<file path="config.mk">
export PLATFORM = ihp-sg13g2
export DESIGN_NAME = embeddening_flat
export DESIGN_NICKNAME = d
export VERILOG_FILES = /design/src/rtl/embeddening_if.sv /design/src/rtl/embeddening.sv /design/src/flat_wrapper.sv
export SDC_FILE = /design/constraint.sdc
export NUM_CORES = 2
export LEC_CHECK = 0
export ABC_AREA = 1
export BUFFER_PORTS_ARGS = -buffer_cell sg13g2_buf_2
export CORE_ASPECT_RATIO = 1.25
export CORE_MARGIN = 24
export CORE_UTILIZATION = 55
export CTS_BUF_LIST = sg13g2_buf_4 sg13g2_buf_8 sg13g2_buf_16
export CTS_CLUSTER_SIZE = 7
export DETAILED_ROUTE_END_ITERATION = 6
export MAX_ROUTING_LAYER = Metal4
export PLACE_DENSITY = 0.7
export SYNTH_ARGS = -nofsm -noshare
export SYNTH_HDL_FRONTEND = slang
export SYNTH_SLANG_ARGS = --single-unit
export TNS_END_PERCENT = 30
</file>
<file path="constraint.sdc">
create_clock -name clk -period 7.89 [get_ports clk]
set_clock_uncertainty 0.15 [all_clocks]
set_input_delay 1.1835 -clock clk [delete_from_list [all_inputs] [get_ports clk]]
set_output_delay 1.1835 -clock clk [all_outputs]
set_load 0.02 [all_outputs]
</file>
<file path="src/rtl/embeddening_if.sv">
// embeddening_if: coefficient-pair stream into the embedder and the saturated result stream out of it.
interface embeddening_if #(parameter int DW = 32);
    logic                 in_valid;
    logic signed [DW-1:0] LL1;
    logic signed [DW-1:0] LL2;
    logic signed [DW-1:0] alpha;
    logic                 out_valid;
    logic signed [DW-1:0] LLNEW;
    logic                 sat_flag;
    modport master(output in_valid, LL1, LL2, alpha, input out_valid, LLNEW, sat_flag);
    modport slave(input in_valid, LL1, LL2, alpha, output out_valid, LLNEW, sat_flag);
endinterface

</file>
<file path="src/rtl/embeddening.sv">
// embeddening: two-stage additive watermark embedder, LLNEW = sat(LL1 + (LL2*alpha >>> FRAC_BITS)).
module embeddening #(
    parameter int DW        = 32,
    parameter int FRAC_BITS = 0
) (
    input  logic      clk,
    input  logic      rst_n,
    embeddening_if.slave bus
);
    localparam int W = 2*DW + 1;
    logic                  v1_q, v1_d, out_valid_q, out_valid_d, sat_q, sat_d, ovf;
    logic signed [W-1:0]   p1_q, p1_d, scaled, sum;
    logic signed [2*DW-1:0] prod_q, prod_d;
    logic [DW-1:0]         llnew_q, llnew_d;
    always_comb begin
        v1_d        = bus.in_valid;
        p1_d        = bus.in_valid ? {{(DW+1){bus.LL1[DW-1]}}, bus.LL1} : p1_q;
        prod_d      = bus.in_valid ? $signed({{DW{bus.LL2[DW-1]}}, bus.LL2}) * $signed({{DW{bus.alpha[DW-1]}}, bus.alpha}) : prod_q;
        scaled      = $signed({prod_q[2*DW-1], prod_q}) >>> FRAC_BITS;
        sum         = p1_q + scaled;
        // the sum fits DW bits only when every bit above the DW-bit sign matches it
        ovf         = sum[W-1:DW-1] != {(DW+2){sum[W-1]}};
        out_valid_d = v1_q;
        llnew_d     = !v1_q ? llnew_q : ovf ? {sum[W-1], {(DW-1){~sum[W-1]}}} : sum[DW-1:0];
        sat_d       = v1_q ? ovf : sat_q;
    end
    always_ff @(posedge clk or negedge rst_n) begin
        if (!rst_n) begin
            v1_q        <= 1'b0;
            p1_q        <= '0;
            prod_q      <= '0;
            out_valid_q <= 1'b0;
            llnew_q     <= '0;
            sat_q       <= 1'b0;
        end else begin
            v1_q        <= v1_d;
            p1_q        <= p1_d;
            prod_q      <= prod_d;
            out_valid_q <= out_valid_d;
            llnew_q     <= llnew_d;
            sat_q       <= sat_d;
        end
    end
    assign bus.out_valid = out_valid_q;
    assign bus.LLNEW     = llnew_q;
    assign bus.sat_flag  = sat_q;
endmodule

</file>
<file path="src/flat_wrapper.sv">
// flat-port wrapper written by rule: the top's interface ports become plain ports
module embeddening_flat 
#(
    parameter int DW        = 32,
    parameter int FRAC_BITS = 0
)
  (clk, rst_n, bus_in_valid, bus_LL1, bus_LL2, bus_alpha, bus_out_valid, bus_LLNEW, bus_sat_flag);
  embeddening_if #(.DW(DW)) bus_i ();
  input  logic clk;
  input  logic rst_n;
  input wire logic [$bits(bus_i.in_valid)-1:0] bus_in_valid;
  input wire logic [$bits(bus_i.LL1)-1:0] bus_LL1;
  input wire logic [$bits(bus_i.LL2)-1:0] bus_LL2;
  input wire logic [$bits(bus_i.alpha)-1:0] bus_alpha;
  output wire logic [$bits(bus_i.out_valid)-1:0] bus_out_valid;
  output wire logic [$bits(bus_i.LLNEW)-1:0] bus_LLNEW;
  output wire logic [$bits(bus_i.sat_flag)-1:0] bus_sat_flag;
  assign bus_i.in_valid = bus_in_valid;
  assign bus_i.LL1 = bus_LL1;
  assign bus_i.LL2 = bus_LL2;
  assign bus_i.alpha = bus_alpha;
  assign bus_out_valid = bus_i.out_valid;
  assign bus_LLNEW = bus_i.LLNEW;
  assign bus_sat_flag = bus_i.sat_flag;
  embeddening #(.DW(DW), .FRAC_BITS(FRAC_BITS)) u_core (.clk(clk), .rst_n(rst_n), .bus(bus_i));
endmodule
</file>
Word-level counts from Yosys, hierarchy flattened
Index checks and enable logic that the tools add are counted.

word-level totals
  bits in registers = 131
  logic and storage cells = 11

cells by class
  add/sub/neg operators = 1
  multipliers = 1
  eq/ne operators = 1
  mux-type cells = 1
  bitwise operators = 1

operators by type and width
  operator          number
  $add A32 B64 Y65  1
  $mul A32 B32 Y64  1
  $ne A33 B33 Y1    1
  $mux W32          1
  $not A1 Y1        1

Longest topological paths before layout
  depth in word-level cells = 3
  gate-level depth with buffers = 74
  depth with buffers taken out = 72

Worst setup path after synthesis
No wires, ideal clock.

  kind = input-to-reg
  from = in bus_LL2[9]
  to = reg u_core.prod_q[63]
  library setup time = 120 ps
  arrival = 5286 ps
  data required time = 7620 ps
  setup slack = 2334 ps
  stages on the path = 55
  buffers on the path = 3
  cells stage by stage = buf_4 buf_8 buf_8 nand2_1 xor2_1 xor2_1 xor2_1 xnor2_1 xnor2_1 xnor2_1 xor2_1 xor2_1 xor2_1 xor2_1 xor2_1 xor2_1 xor2_1 xor2_1 [... 19 more ...] nand2_2 nand2_2 nand2_2 nand2_2 nand2_2 nand2_2 nand2_2 nand2_2 nand2_2 nand2_2 nand2_2 nand2_2 nand2_2 nand2_2 nand2_1 nand2_2 nand2_2 a21oi_2

between the ends
  longest elaborated chain between the ends = 1

RTL lines
  item                  line                text
  from (decl)           flat_wrapper.sv:13  input wire logic [$bits(bus_i.LL2)-1:0] bus_LL2;
  $mul A32 B32 Y64      embeddening.sv:18   prod_d = bus.in_valid ? $signed({{DW{bus.LL2[DW-1]}}, bus.LL2}) * $signed({{DW{bus.alpha[DW-1]}}, bus.alpha}) ...
  to (signal assigned)  embeddening.sv:38   prod_q <= prod_d;
  to (decl)             embeddening.sv:13   logic signed [2*DW-1:0] prod_q, prod_d;

Every way passes these cells.
A chain may end at the register's enable or synchronous reset.

Worst setup path in the final report
  from = in bus_alpha[12]
  to = reg u_core.prod_q[63]

between the ends
  longest elaborated chain between the ends = 1

RTL lines
  item              line                text
  from (decl)       flat_wrapper.sv:14  input wire logic [$bits(bus_i.alpha)-1:0] bus_alpha;
  $mul A32 B32 Y64  embeddening.sv:18

Every way passes these cells.

==> results.md <==
* Most frequent CP cell: nand2_2
* Synth warn at 1
* Seq cells post-synth at 131
* Reg2Reg Setup Slack at 2.17 ns
* Initial antenna violation count at 0
* Global placement routability congestion at 0.582
* Top post-synthesis cells by count: 1748 x nand2_1, 1187 x xor2_1, 959 x xnor2_1
* Syn Area/Cell at 10.5 um2
* Final wirelength at 187000 um
* Max-Cap Viols at 0
* Area of the die at 211000 um2
* Hold path start: u_core.bus.LLNEW[31]$_DFFE_PN0P_
* N_taps at 0
* Pin count of the biggest net entering global routing at 17
* Critical-path top delay cell: xor2_1
* DRC Markers at 0
* Routed length on Metal4 at 14300 um
* Gates resized, CTS repair at 0
* Hold Path Cell Cnt at 2
* Die height at 508 um
* HPWL Detailed at 166000 um
* Rel. slew slack at 0.855
* Setup CP Type: input pin to register
* Setup Viol. Count Final at 0
* Setup Fix Bufs, Post-CTS at 0
* Syn Std Cell Area at 93100 um2
* Worst hold margin at 0.133 ns
* Post-synth cell types at 36
* Total grt overflow at 0
* Metal3 wire len at 61600 um
* XOR/XNOR Fraction of Synth Area at 0.335
* Dominant cells by area after synthesis: xor2_1 19%, xnor2_1 15%, nand2_1 14%
* Routed len/inst at 20.8 um
* Top Ports at 133
* Top FF cell, synth: dfrbpq_1
* Cell taking the most area after synthesis: xor2_1
* Worst hold path class: register to register
* Post-synthesis simple-gate area fraction at 0.332
* Post-route clock period utilization at 0.813
* R2r worst-path depth at 58
* Die W at 416 um
* Post-DRT Antenna Nets at 0
* Htree depth at 5
* Total GRT Usage at 0.155
* # diodes at 0
* Area of the core at 168000 um2
* Clock Latency Late Sink at 0.29 ns
* CP Capture Type: register
* Fin. max-slew vios at 0
* 1st-pass router iterations at 5
* Worst r2r dst: u_core.bus.LLNEW[9]$_DFFE_PN0P_
* Root Driver: buf_16
* Pins over their fanout limit at 1
* Nets at 9086
* Hold_buf cts at 0
* Unrepaired setup endpoints after global routing: false
* Worst-path clk slew at 0.02 ns
* Max FO, Critical Path at 8
* Clk sinks at 131
* DR iter-0 viols at 2978
* Startpoint Class: input pin
* Syn nets at 8945
* Starting Density at 0.554
* WL Metal2 at 111000 um
* CTS tree: built
* Ratio of cells with drive above 1 in the final layout at 0.0537
* Register area share after synthesis at 0.0689
* Count leader, synth: nand2_1
* Layout area overhead at 0.431%
* Vias per cell at 5.77
* Fin. Hold Viols at 0
* Highest routed layer: Metal4
* Top cell type's share of synthesized area at 0.185
* Complex-gate fraction of the synthesized area at 0.145
* Number of fill cells at 10.3k
* Outcome: finished with violations
* Num CTS Buffers at 49
* First-pass GRT wire length at 299000 um
* Mux contribution to synthesized area at 0.00234
* Main combinational cell family by area after synthesis: XOR/XNOR gates
* CP required at 7.90 ns
* Slew @ Worst Pin at 0.365 ns
* Synthesized netlist cell count at 8846
* Vias in the first global route at 48.0k
* Clock Path Buffers at 3
* Hold Path End: u_core.bus.LLNEW[31]$_DFFE_PN0P_
* Crit path time final at 6.42 ns
* CP Data Arrival Time at 6.43 ns
* FF-to-FF Start: u_core.prod_q[1]$_DFFE_PN0P_
* Failing checks: max-fanout violations
* Highest cell delay on the worst timing path at 0.26 ns
* IO Port Bufs at 132
* Total negative setup slack at 0 ns
* DR vias at 51.9k
* Row count at 121
* Max Freq at 0.156 GHz
## critical path, delay by kind of cell
| family | cells | cell delay (ns) |
|---|---|---|
| AO/OA/AOI/OAI | 4 | 0.46 |
| XOR/XNOR | 13 | 2.33 |
| buffers and inverters | 5 | 0.64 |
| AND/OR/NAND/NOR | 33 | 1.81 |
## how the worst max path moves through the flow
stage | cells after the start | to | startpoint
2_1_floorplan | 55 | u_core.prod_q[63]$_DFFE_PN0P_ | bus_LL2[9]
3_3_place_gp | 58 | u_core.prod_q[63]$_DFFE_PN0P_ | bus_LL2[7]
3_5_place_dp | 56 | u_core.prod_q[63]$_DFFE_PN0P_ | bus_LL2[7]
4_1_cts | 55 | u_core.prod_q[63]$_DFFE_PN0P_ | bus_alpha[12]
5_1_grt | 63 | u_core.prod_q[62]$_DFFE_PN0P_ | bus_LL2[2]
6_report | 55 | u_core.prod_q[63]$_DFFE_PN0P_ | bus_alpha[12]
## placed cells by master, fill, tap and decap left out, types with 10 or more instances in the layout
master	instances
nor2b_1	203
a21oi_1	749
nand2_1	1748
nor2_1	821
xnor2_1	959
nand3_1	226
a21o_1	297
nand2b_2	19
buf_1	360
a21oi_2	10
dfrbpq_1	131
o21ai_1	250
a22oi_1	40
nand2_2	201
mux2_1	12
inv_1	922
nor2_2	30
nor2b_2	10
nor3_1	43
inv_2	19
nand2b_1	251
and2_1	276
buf_2	141
buf_16	49
xor2_1	1187
## stage by stage
step           worst slack [ns]  std cells  utilization  instance area [um2]
3_5_place_dp               1.23       8936        0.543                91300
6_report                   1.47       8988        0.556                93500
5_1_grt                   0.940       8988        0.556                93500
4_1_cts                    1.53       8988        0.556                93500
3_3_place_gp               1.33       8936        0.543                91300
2_1_floorplan              2.33       8846            -                93100
## cells by family (layout without fill, tap and decap cells)
kind of cell / after synthesis / count (layout)
AND/OR/NAND/NOR: 3850 / 3850
XOR/XNOR: 2146 / 2146
AO/OA/AOI/OAI: 1355 / 1355
buffers and inverters: 1352 / 1494
flip-flops: 131 / 131
multiplexers: 12 / 12
## final cells by class
type / count / area, um2 / area share
sequential: 131 / 6420 / 0.0686
inverter: 941 / 5170 / 0.0553
multi-input combinational: 7363 / 75800 / 0.810
clock buffer: 49 / 2220 / 0.0238
clock inverter: 3 / 16.3 / 0.000175
timing repair buffer: 501 / 3890 / 0.0416
## per-layer routing
metal,up-vias,track usage
Metal1,27500,-
Metal2,22600,0.329
Metal3,1802,0.136
Metal4,0,0.00504
Metal5,-,-
## flip-flops by register name, indices dropped and copies added, names as in the netlist
name / cells
u_core.bus.LLNEW: 32
u_core.bus.out_valid: 1
u_core.bus.sat_flag: 1
u_core.out_valid_d: 1
u_core.p1_q: 32
u_core.prod_q: 64
Power is left out: the tool's default activity adds up to more than one toggle a clock period on the data nets, which glitch-free logic cannot reach.
